--- config.mk ---
export PLATFORM = asap7
export DESIGN_NAME = serial_adder_ctrl
export DESIGN_NICKNAME = d
export VERILOG_FILES = /design/src/rtl/serial_adder_pkg.sv /design/src/rtl/full_adder_cell.sv /design/src/rtl/serial_adder_ctrl.sv
export SDC_FILE = /design/constraint.sdc
export NUM_CORES = 1
export LEC_CHECK = 0
export BUFFER_PORTS_ARGS = -buffer_cell BUFx2_ASAP7_75t_R
export CAP_MARGIN = 10
export CORE_MARGIN = 1
export CORE_UTILIZATION = 51
export CORNER = WC
export CTS_CLUSTER_DIAMETER = 20
export DETAILED_ROUTE_END_ITERATION = 10
export GPL_TIMING_DRIVEN = 1
export PLACE_DENSITY = 0.79
export SETUP_SLACK_MARGIN = 30.0
export SYNTH_ARGS = -nofsm -noshare
export SYNTH_HDL_FRONTEND = slang
export SYNTH_HIERARCHICAL = 1
export SYNTH_MINIMUM_KEEP_SIZE = 0
export SYNTH_SLANG_ARGS = --single-unit
--- constraint.sdc ---
# times in ps, capacitances in fF
create_clock -name clk -period 310 [get_ports clk]
set_input_delay 31 -clock clk [delete_from_list [all_inputs] [get_ports clk]]
set_output_delay 31 -clock clk [all_outputs]
set_load 10 [all_outputs]
--- src/rtl/serial_adder_pkg.sv ---
// Shared types and constants for the bit-serial add/subtract engine.
package serial_adder_pkg;

  // Default operand/result width in bits.
  localparam int unsigned DefaultWidth = 8;

  // Sequencer states.
  typedef enum logic [1:0] {
    StIdle = 2'd0,
    StRun  = 2'd1,
    StDone = 2'd2
  } state_e;

endpackage

--- src/rtl/full_adder_cell.sv ---
// Combinational 1-bit full adder built from XOR/AND/OR gates.
// This is the single shared cell that the serial controller sequences.
module full_adder_cell (
  input  logic a,
  input  logic b,
  input  logic c,
  output logic sum,
  output logic carry
);

  logic a_xor_b;

  assign a_xor_b = a ^ b;
  assign sum     = a_xor_b ^ c;
  assign carry   = (a & b) | (c & a_xor_b);

endmodule

--- src/rtl/serial_adder_ctrl.sv ---
// Bit-serial add/subtract engine. Latches operands on start, feeds one bit per
// clock (LSB first) through a shared full-adder cell with a registered carry,
// then presents result, carry-out and signed overflow with a one-cycle done.
module serial_adder_ctrl
  import serial_adder_pkg::*;
#(
  parameter int unsigned WIDTH = DefaultWidth
) (
  input  logic             clk,
  input  logic             rst_n,
  input  logic             start,
  input  logic             sub,
  input  logic             cin,
  input  logic [WIDTH-1:0] op_a,
  input  logic [WIDTH-1:0] op_b,
  output logic             busy,
  output logic             done,
  output logic [WIDTH-1:0] result,
  output logic             cout,
  output logic             ovf
);

  localparam int unsigned CntW = (WIDTH > 1) ? $clog2(WIDTH) : 1;
  localparam logic [CntW-1:0] LastBit = CntW'(WIDTH - 1);

  state_e state_q, state_d;

  logic [WIDTH-1:0] sa_q, sb_q, result_q;
  logic [CntW-1:0]  cnt_q;
  logic             carry_q;
  logic             cout_q;
  logic             msb_cin_q;

  logic cell_sum, cell_carry;
  logic last_bit;

  full_adder_cell u_cell (
    .a     (sa_q[0]),
    .b     (sb_q[0]),
    .c     (carry_q),
    .sum   (cell_sum),
    .carry (cell_carry)
  );

  assign last_bit = (cnt_q == LastBit);

  // State register.
  always_ff @(posedge clk or negedge rst_n) begin
    if (!rst_n) begin
      state_q <= StIdle;
    end else begin
      state_q <= state_d;
    end
  end

  // Next-state logic; start is only honoured in idle.
  always_comb begin
    state_d = state_q;
    unique case (state_q)
      StIdle: if (start) state_d = StRun;
      StRun:  if (last_bit) state_d = StDone;
      StDone: state_d = StIdle;
      default: state_d = StIdle;
    endcase
  end

  // Outputs decoded from state and held datapath registers.
  always_comb begin
    busy   = (state_q == StRun);
    done   = (state_q == StDone);
    result = result_q;
    cout   = cout_q;
    ovf    = msb_cin_q ^ cout_q;
  end

  // Datapath: operand shift registers, carry, bit counter and result capture.
  always_ff @(posedge clk or negedge rst_n) begin
    if (!rst_n) begin
      sa_q      <= '0;
      sb_q      <= '0;
      result_q  <= '0;
      cnt_q     <= '0;
      carry_q   <= 1'b0;
      cout_q    <= 1'b0;
      msb_cin_q <= 1'b0;
    end else begin
      unique case (state_q)
        StIdle: begin
          if (start) begin
            sa_q    <= op_a;
            // Subtraction is A + ~B + 1; external cin is ignored.
            sb_q    <= sub ? ~op_b : op_b;
            carry_q <= sub ? 1'b1 : cin;
            cnt_q   <= '0;
          end
        end
        StRun: begin
          result_q <= {cell_sum, result_q[WIDTH-1:1]};
          sa_q     <= {1'b0, sa_q[WIDTH-1:1]};
          sb_q     <= {1'b0, sb_q[WIDTH-1:1]};
          carry_q  <= cell_carry;
          if (last_bit) begin
            msb_cin_q <= carry_q;
            cout_q    <= cell_carry;
          end else begin
            cnt_q <= cnt_q + 1'b1;
          end
        end
        default: ;
      endcase
    end
  end

endmodule

After elaboration in Yosys (flattened, before gate mapping)
Cells that the tools add are included.
Widths: inputs -> output; s select.
- input bits: 21
- memories kept: 0
- output and inout bits: 12
- RAM bits: 0
- bits in registers: 32
- latch bits: 0
- memory bits (read-only): 0
- $mul: 0
- shift operators: 0
- equal/unequal tests: 6
- div/mod/pow operators: 0
- muxes and demuxes: 14
- bitwise operators: 7
- $lt $le $gt $ge: 0
- add/subtract/negate cells: 1
- reduce and logical (&&, ||, !) cells: 6
- operator list (operator ; count):
    $pmux 8 s2 ; 2
    $mux 8 ; 3
    $not 8->8 ; 1
    $mux 3 ; 2
    $pmux 3 s2 ; 1
    $reduce_and 2->1 ; 3
    $mux 2 ; 2
    $ne 2x2->1 const B ; 2
    $pmux 2 s2 ; 1
    $add 3x1->3 const B ; 1
    $eq 3x3->1 const B ; 1
    $reduce_and 3->1 ; 1
    $xor 1x1->1 ; 3
    $and 1x1->1 ; 2
    $eq 2x1->1 const B ; 1
    $eq 2x2->1 const B ; 1
    $logic_not 2->1 ; 1
    $mux 1 ; 2
    $ne 2x1->1 const B ; 1
    $pmux 1 s2 ; 1
    $reduce_bool 2->1 ; 1
    $or 1x1->1 ; 1

Depth between registers and ports, before layout
Gate-level depths: netlist of run 1.
- depth after elaboration: 4
- mapped depth: 6
- depth with buffers taken out: 5

Modules after synthesis
Netlist of run 1, hierarchy kept.
- modules (own cells, without submodules) (module ; times used ; area an instance (um2) ; cells an instance):
    serial_adder_ctrl ; 1 ; 24.392 ; 163
    full_adder_cell ; 1 ; 0.350 ; 3

Worst setup path before layout of run 1
Ideal clock, no wire load.
- path type: register -> register
- start point: reg state_q[0]
- end point: reg cnt_q[1]
- stages on the path, launching flop included: 6
- buffers on the path: 2
- arrival: 280.9 ps
- path slack: -6.3 ps
- setup time: 35.4 ps
- cell sequence: DFFASRHQNx1 BUFx6f INVx2 AND2x2 BUFx6f AO221x2
- longest elaborated chain between the ends: 3
- elaborated cells between the ends (all ways): 7
- classes of those cells: 3 x eq/ne; 1 x mux; 3 x reduce/logical
- ends and longest elaborated chain (what ; line ; text):
    from (decl) ; serial_adder_ctrl.sv:26 ; state_e state_q, state_d;
    from (signal assigned) ; serial_adder_ctrl.sv:50 ; state_q <= StIdle;
    from (signal assigned) ; serial_adder_ctrl.sv:52 ; state_q <= state_d;
    $eq 2x1->1 (*) ; -- ;
    net busy ; serial_adder_ctrl.sv:16 ; output logic busy,
    $ne 2x2->1 (no line) or $reduce_bool 2->1 (tied branches) ; -- ;
    $reduce_and 3->1 (no line) ; -- ;
    to (signal assigned) ; serial_adder_ctrl.sv:106 ; cnt_q <= cnt_q + 1'b1;
    to (decl) ; serial_adder_ctrl.sv:29 ; logic [CntW-1:0] cnt_q;
Mark *: on every way through the listed nets, which the timed path passes. The rest lies on a longest branch.
A chain may end at the register's enable or synchronous reset.

Final worst setup path of run 1
- start point: reg state_q[1]
- end point: reg cnt_q[1]
- longest elaborated chain between the ends: 3
- elaborated cells between the ends (all ways): 7
- classes of those cells: 3 x eq/ne; 1 x mux; 3 x reduce/logical
- ends and longest elaborated chain (what ; line ; text):
    $eq 2x1->1 or $logic_not 2->1 (tied branches) ; serial_adder_ctrl.sv:87 ; unique case (state_q)
    $ne 2x2->1 (no line) or $reduce_bool 2->1 (tied branches) ; -- ;
    $reduce_and 3->1 (no line) ; -- ;
Several ways; a longest one is shown, not always the timed one.

==> summary.txt, run 1 <==
Floorplanning
  – Die height: approximately 9 um
  – Initial Utilization: between 50 and 60%
  – Placeable Area: roughly 47 um2
  – Chip Width: ~9.0 um
  – Standard-cell row count: 25
  – IO Pins: 33
  – Die area: 80.37 um2

Pwr
  – VDD IR-drop max: between 3 and 4 mV
  – Comb power frac: 61.9%
  – Reg power frac: between 20 and 30%
  – Switching Share: ~40%
  – Leak pwr: 347.0 nW
  – Pwr dens: 18360 mW/mm2
  – NetSw: 247.2 uW
  – Pint: ~370 uW
  – Clock group share of total power: 10.1%

Clocking
  – Num CTS Buffers: 5
  – CTS tree: done
  – Reg clk slew, reported paths: between 40 and 50 ps
  – Htree depth: 2
  – Clock sink count: 32
  – Worst-skew pair later-pin latency: 75 ps
  – CTS Root Buffer Type: BUFx2
  – Clock Path Buffers: 2

GRT
  – M2 Resource Use GR: 17.38%
  – GRT Overall Usage: 7.677%
  – Largest net degree at the start of global routing: 33
  – Most Used Layer, Global Route: M2
  – First-pass GRT wire length: roughly 760 um
  – M3 usage: 14.61%
  – Vias in the first global route: 1674
  – GRT Residual Overflow: 0
  – GR Util M4: between 2 and 3%

Worst setup path
  – Critical R2R Launch: state_q[1]
  – CP bufs+invs: 2
  – CP arrival: between 300 and 400 ps
  – Crit-path max FO: 15
  – Cells along the critical path: BUFx3 > AND2x6 > BUFx2 > AO221x2
  – Slowest CP cell: DFFASRHQNx1
  – Worst reg2reg path endpoint: cnt_q[1]
  – Reg2reg setup slack: -26 ps
  – WP data required: 358 ps
  – FF-to-FF path depth: 4
  – Kind of critical path: flip-flop to flip-flop
  – Critical Path Max Stage Delay: 111 ps
  – Startpoint types: flip-flop
  – Setup crit end kind: flip-flop
  – Cell family with most CP delay: flip-flops

Synthesis
  – Synth Cell Area: around 25 um2
  – #FFs+latches synth: 32
  – Mapped Avg Cell Area: between 0.1 and 0.15 um2
  – Cell variety after synth: 28
  – Post-synthesis sequential area ratio: 49.03%
  – Ys Warns: 33
  – Post-Synthesis Cells: between 150 and 200

Route
  – DR vias: ~1800
  – Vias per std cell: 5.951
  – DRC Markers: 0
  – DRT Wirelength: about 480 um
  – Routed length per placed instance: ~1.6 um
  – 1st-iter DRT viols: 30
  – Total iterations of the first detailed-routing run: 2
  – Antenna-violating nets left: 0

Layout
  – Share of post-route cells with drive strength above 1: 47.47%
  – Multi-input logic area: between 9 and 10 um2
  – Fillers: approximately 250
  – ANT cells: 0
  – Final net count: ~280
  – Post-route cell area: 33.67 um2
  – Register area: approximately 12 um2
  – Layout area overhead: 36.06%

Job
  – Max Cap Violations: 0

STA
  – Max Clk Rate: 2980 MHz
  – Final WS setup: -25.53 ps
  – Setup Skew: 7.088 ps
  – Slew headroom: 33.01%
  – Unrepaired setup endpoints after global routing: yes
  – Final Hold Viols: 0
  – Setup violators final: 30
  – Fin Hold WS: around 7.4 ps
  – Min Clock Period, post-route: between 300 and 400 ps
  – Post-route setup TNS: -411.3 ps
  – Tcrit/Tclk final: 108.2%
  – Final Max Tran Viols: 0
  – Slew @ Worst Pin: 214.4 ps

Status
  – Failing checks: negative setup slack
  – Status: finished with violations

Min path
  – Min-delay worst type: primary input to async pin

Placement
  – Pre-CTS WS: -9.932 ps
  – Post-DP HPWL: roughly 320 um
  – Dpl cell area: slightly below 30 um2
  – I/O Buffers: 32
  – GP Congestion: approximately 0.5
[logic make-up (layout without fill, tap and decap cells)]
group	after synthesis	count (layout)	share of synthesized area, %
flops	32	32	49.03
xor+xnor	9	9	5.834
buf+inv	48	107	11.55
fa+ha+maj	1	1	0.8250
compound gates	45	46	21.63
simple gates	30	30	10.96
other cells	1	32	0.1768
[routing by layer]
metal / share of wire [%] / routed length, um
M6: 0 / 0
M3: 49 / 234
M2: 36 / 173
M4: 10 / 49
M7: 0 / 0
M5: 4.2 / 20
[cell usage after synthesis]
library cell	count	area (um2)
BUFx4f	1	0.1166
BUFx3	3	0.2624
OAI21x1	1	0.1166
AO22x1	11	1.443
AO21x2	1	0.1021
AO222x2	6	1.050
OA211x2	1	0.1166
AO221x1	1	0.1458
BUFx2	5	0.3645
AO21x1	10	0.8748
AND2x2	5	0.4374
DFFASRHQNx1	32	12.13
INVx2	1	0.05832
AND3x1	8	0.6998
XOR2x2	9	1.443
NOR2x1	2	0.1750
OR4x1	2	0.2041
OA21x2	12	1.225
INVx1	32	1.400
AO32x1	1	0.1166
AND4x1	2	0.2041
INVx3	3	0.2187
OR3x1	10	0.8748
OR5x1	1	0.1166
FAx1	1	0.2041
BUFx6f	3	0.4374
TIEHIx1	1	0.04374
AO221x2	1	0.1604
[power groups by stage]
stage | Sequential, mW | Clock, mW | Combinational (mW)
after floorplan | 0.171 | 0 | 0.280
after global placement | 0.174 | 0 | 0.310
after detailed placement | 0.174 | 0 | 0.312
after CTS | 0.171 | 0.0634 | 0.366
after global routing | 0.175 | 0.0665 | 0.397
final | 0.173 | 0.0623 | 0.383
[stage by stage]
step                      power [mW]  cells  util (%)
final                         0.6182    307     72.16
after global routing          0.6380    307     72.16
after CTS                     0.5999    299     70.31
after detailed placement      0.4864    277     63.88
after global placement        0.4843    277     63.88
after floorplan               0.4517    197         -
[how the worst max path moves through the flow]
stage | start | end | slack (ps) | cells past startpoint
2_1_floorplan | state_q[1] | carry_q | 3 | 4
3_3_place_gp | state_q[0] | sb_q[0] | -6 | 3
3_5_place_dp | state_q[0] | cnt_q[1] | -10 | 4
4_1_cts | state_q[1] | busy | -27 | 3
5_1_grt | state_q[1] | busy | -36 | 3
6_report | state_q[1] | cnt_q[1] | -26 | 4
[cell usage in the layout, fill, tap and decap left out, drive strengths merged]
master     count
AND2           5
AND3           8
AND4           2
AO21          12
AO22          11
AO221          2
AO222          6
AO32           1
BUF           70
DFFASRHQN     32
FA             1
INV           37
NOR2           2
OA21          12
OA211          1
OAI21          1
OR3           10
OR4            2
OR5            1
TIEHI         32
XOR2           9
[layout make-up]
type                    instances  share of cell area (%)
clock buffers                   7                   2.122
clock inverters                 1                  0.2165
inverters                      36                   5.500
multi-input cells              86                   29.58
flip-flops and latches         32                   36.03
well taps                      50                   4.331
tie cells                      32                   4.158
repair buffers                 63                   18.06
[state kept, by name (all words and copies together), names as in the netlist]
name	flops
carry_q	1
sb_q	8
msb_cin_q	1
cout	1
sa_q	8
cnt_q	3
state_q	2
result	8
[what timing repair did]
item                                   4_1_cts  5_1_grt
pin swaps                                    3        2
gates resized for setup                     39       13
hold buffers                                 1        1
setup buffers                               12        7
setup endpoints to repair                   40       44
gates cloned                                 1        0
endpoints found under the hold margin       32        1
No activity file was read; power rests on OpenSTA's default activity.
==> run 2, diff against run 1 <==
--- a/config.mk
+++ b/config.mk
@@ -7,13 +7,15 @@
 export LEC_CHECK = 0
 export BUFFER_PORTS_ARGS = -buffer_cell BUFx2_ASAP7_75t_R
 export CAP_MARGIN = 10
+export CELL_PAD_IN_SITES_DETAIL_PLACEMENT = 0
+export CELL_PAD_IN_SITES_GLOBAL_PLACEMENT = 1
 export CORE_MARGIN = 1
-export CORE_UTILIZATION = 51
+export CORE_UTILIZATION = 41
 export CORNER = WC
 export CTS_CLUSTER_DIAMETER = 20
 export DETAILED_ROUTE_END_ITERATION = 10
 export GPL_TIMING_DRIVEN = 1
-export PLACE_DENSITY = 0.79
+export PLACE_DENSITY = 0.78
 export SETUP_SLACK_MARGIN = 30.0
 export SYNTH_ARGS = -nofsm -noshare
 export SYNTH_HDL_FRONTEND = slang
==> run 2 against run 1 <==
The flow still finishes with violations (negative setup slack). Combinational power grew 15%. Total power up 9.1%. Sequential power barely moved. Die area up 19%. Sequential cell count did not move. Critical path type is now flip-flop to output port.
==> summary.txt, run 2 (synthesis gave the netlist of run 1 again) <==
Placement
  – GP Congestion: 0.5730 (+15%)
  – Post-DP HPWL: 333.6 um (+3.8%)
  – I/O Buffers: 32 (unchanged)
  – Placed cell count: 281 (+1.4%)
  – Dpl cell area: 29.95 um2 (+0.49%)

Route
  – 1st-iter DRT viols: 24 (-20%)
  – Antenna-violating nets left: 0 (unchanged)
  – Max layer used: M5
  – M2 wire length: 189 um (+9.2%)
  – DR vias: 1903 (+4.2%)
  – DRC Markers: 0 (unchanged)
  – M3 wire length: 251 um (+7.3%)
  – Total iterations of the first detailed-routing run: 4 (+2)
  – Routed length per placed instance: 1.607 um (+3.2%)
  – Vias per std cell: 5.892 (-1.0%)
  – DRT Wirelength: 519 um (+8.6%)
  – Routed length on M4: 53 um (+8.2%)

Layout
  – Final Core Density: 61.94% (-10 points)
  – Post-route cell area: 36.16 um2 (+7.4%)
  – Commonest non-fill, non-tap cells in the layout: 50 x BUFx2, 32 x DFFASRHQNx1, 32 x TIEHIx1, 21 x BUFx6f, 20 x INVx1
  – Finished Layout Cells: 323 (+5.2%)
  – Commonest non-fill, non-tap cell in the layout: BUFx2
  – Final net count: 288 (+3.6%)
  – ANT cells: 0 (unchanged)
  – Fillers: 304 (+24%)
  – Layout area overhead: 46.14%
  – Share of post-route cells with drive strength above 1: 51.31% (+3.8 points)

STA
  – Max Clk Rate: 2912 MHz (-2.3%)
  – Unrepaired setup endpoints after global routing: yes
  – Setup Skew: 9.214 ps (+2.126 ps)
  – Post-route setup TNS: -351.3 ps (+59.96 ps)
  – Setup violators final: 23 (-23%)
  – Final WS setup: -33.39 ps (-7.855 ps)
  – Final Hold Viols: 0 (unchanged)
  – Slew @ Worst Pin: 213.1 ps (-1.240 ps)
  – Final Max Tran Viols: 0 (unchanged)
  – Min Clock Period, post-route: 343.4 ps (+7.855 ps)
  – Slew headroom: 33.40% (+0.39 points)
  – Tcrit/Tclk final: 110.8% (+2.5 points)

Worst setup path
  – Cells along the critical path: INVx3 > BUFx6f > AND2x4 > BUFx12f
  – WP data required: 279 ps (-79 ps)
  – Setup crit end kind: output port
  – CP arrival: 312 ps (-72 ps)
  – Startpoint types: flip-flop
  – Total number of cells along the worst setup path: 4 (unchanged)
  – Kind of critical path: flip-flop to output port
  – FF-to-FF path depth: 6 (+2)
  – Slowest CP cell: DFFASRHQNx1
  – Crit-path max FO: 4 (-11)
  – Cell family with most CP delay: flip-flops
  – CP bufs+invs: 3 (+1)
  – Critical Path Max Stage Delay: 123 ps (+12 ps)

Clocking
  – Reg clk slew, reported paths: 51 ps (+4 ps)
  – CTS Root Buffer Type: BUFx2
  – Worst-skew pair later-pin latency: 77 ps (+2 ps)
  – Clock Path Buffers: 2 (unchanged)
  – Clock sink count: 32 (unchanged)
  – Num CTS Buffers: 5 (unchanged)
  – CTS tree: done
  – Htree depth: 2 (unchanged)

Status
  – Status: finished with violations
  – Failing checks: negative setup slack

Job
  – Max Cap Violations: 0 (unchanged)

Floorplanning
  – Initial Utilization: 42.38% (-11 points)
  – Placeable Area: 58.38 um2 (+25%)
  – Chip Width: 9.768 um (+9.0%)
  – IO Pins: 33 (unchanged)
  – Die height: 9.768 um (+9.0%)
  – Die area: 95.41 um2 (+19%)
  – Standard-cell row count: 28 (+12%)

GRT
  – GRT Overall Usage: 6.473% (-1.2 points)
  – GRT Residual Overflow: 0 (unchanged)
  – Vias in the first global route: 1741 (+4.0%)
  – Largest net degree at the start of global routing: 33 (unchanged)
  – First-pass GRT wire length: 788 um (+3.3%)

Pwr
  – VDD IR-drop max: 3.907 mV (+2.3%)
  – Pwr dens: 18650 mW/mm2 (+1.6%)
  – Leak pwr: 410.0 nW (+18%)

Min path
  – Min-delay worst type: primary input to async pin
==> run 2: cell count changes in the layout (fill, tap and decap cells not counted), sizes merged <==
cell  delta
BUF     +10
==> run 2: power by group <==
| part | switching [mW] | internal (mW) | leakage (nW) | total (mW) |
|---|---|---|---|---|
| registers | 0.0228 | 0.150 | 74.3 | 0.173 |
| logic | 0.207 | 0.234 | 325 | 0.441 |
| clock network | 0.0330 | 0.0269 | 11.0 | 0.0599 |
==> run 2: repair_timing <==
action / CTS / global route
setup buffers: 12 / 17
gates cloned: 0 / 3
setup endpoints to repair: 42 / 43
hold endpoints to repair: 32 / 1
hold buffers: 1 / 1
pin swaps: 8 / 15
gates resized for setup: 53 / 35
==> run 2: area by class of cell <==
cell class	count	area, um2	share of cell area (%)
Sequential cell	32	12.13	33.55
Multi-Input combinational cell	86	10.18	28.15
Timing Repair Buffer	73	8.194	22.66
Inverter	36	1.910	5.282
Tap cell	56	1.633	4.516
Tie cell	32	1.400	3.871
Clock buffer	7	0.6415	1.774
Clock inverter	1	0.07290	0.2016
==> run 2: final timing paths <==
path,start,endpoint,slack [ps]
min,rst_n,cnt_q[2],8
max reg2reg,state_q[1],carry_q,-27
max,state_q[1],done,-33
min reg2reg,sb_q[6],sb_q[6],102
min in group clk,op_b[5],sb_q[5],25
max in group asynchronous,rst_n,sa_q[5],249
==> run 2: per-stage QoR <==
step / hold WS (ps) / worst slack, ps / total power [mW]
after floorplan: 2.752 / 2.571 / 0.4517
after global placement: 82.41 / 1.409 / 0.4866
after detailed placement: 82.53 / -2.080 / 0.4880
after CTS: 2.903 / -36.86 / 0.6176
after global routing: 11.16 / -44.51 / 0.6946
final: 8.073 / -33.39 / 0.6743
==> run 2: routing by layer <==
layer | up-vias | global-route usage [%]
M1 | 726 | -
M2 | 1032 | 14.17
M3 | 115 | 12.30
M4 | 30 | 2.597
M5 | 0 | 2.838
M6 | 0 | 0
M7 | - | 0
==> run 2: worst reg2reg max path, delay by kind of cell (launching register included) <==
family	cells	stage delay (ps)
DFF	1	117
AOI/OAI and AO/OA	1	56
and+or+nand+nor	1	43
buffers and inverters	4	121
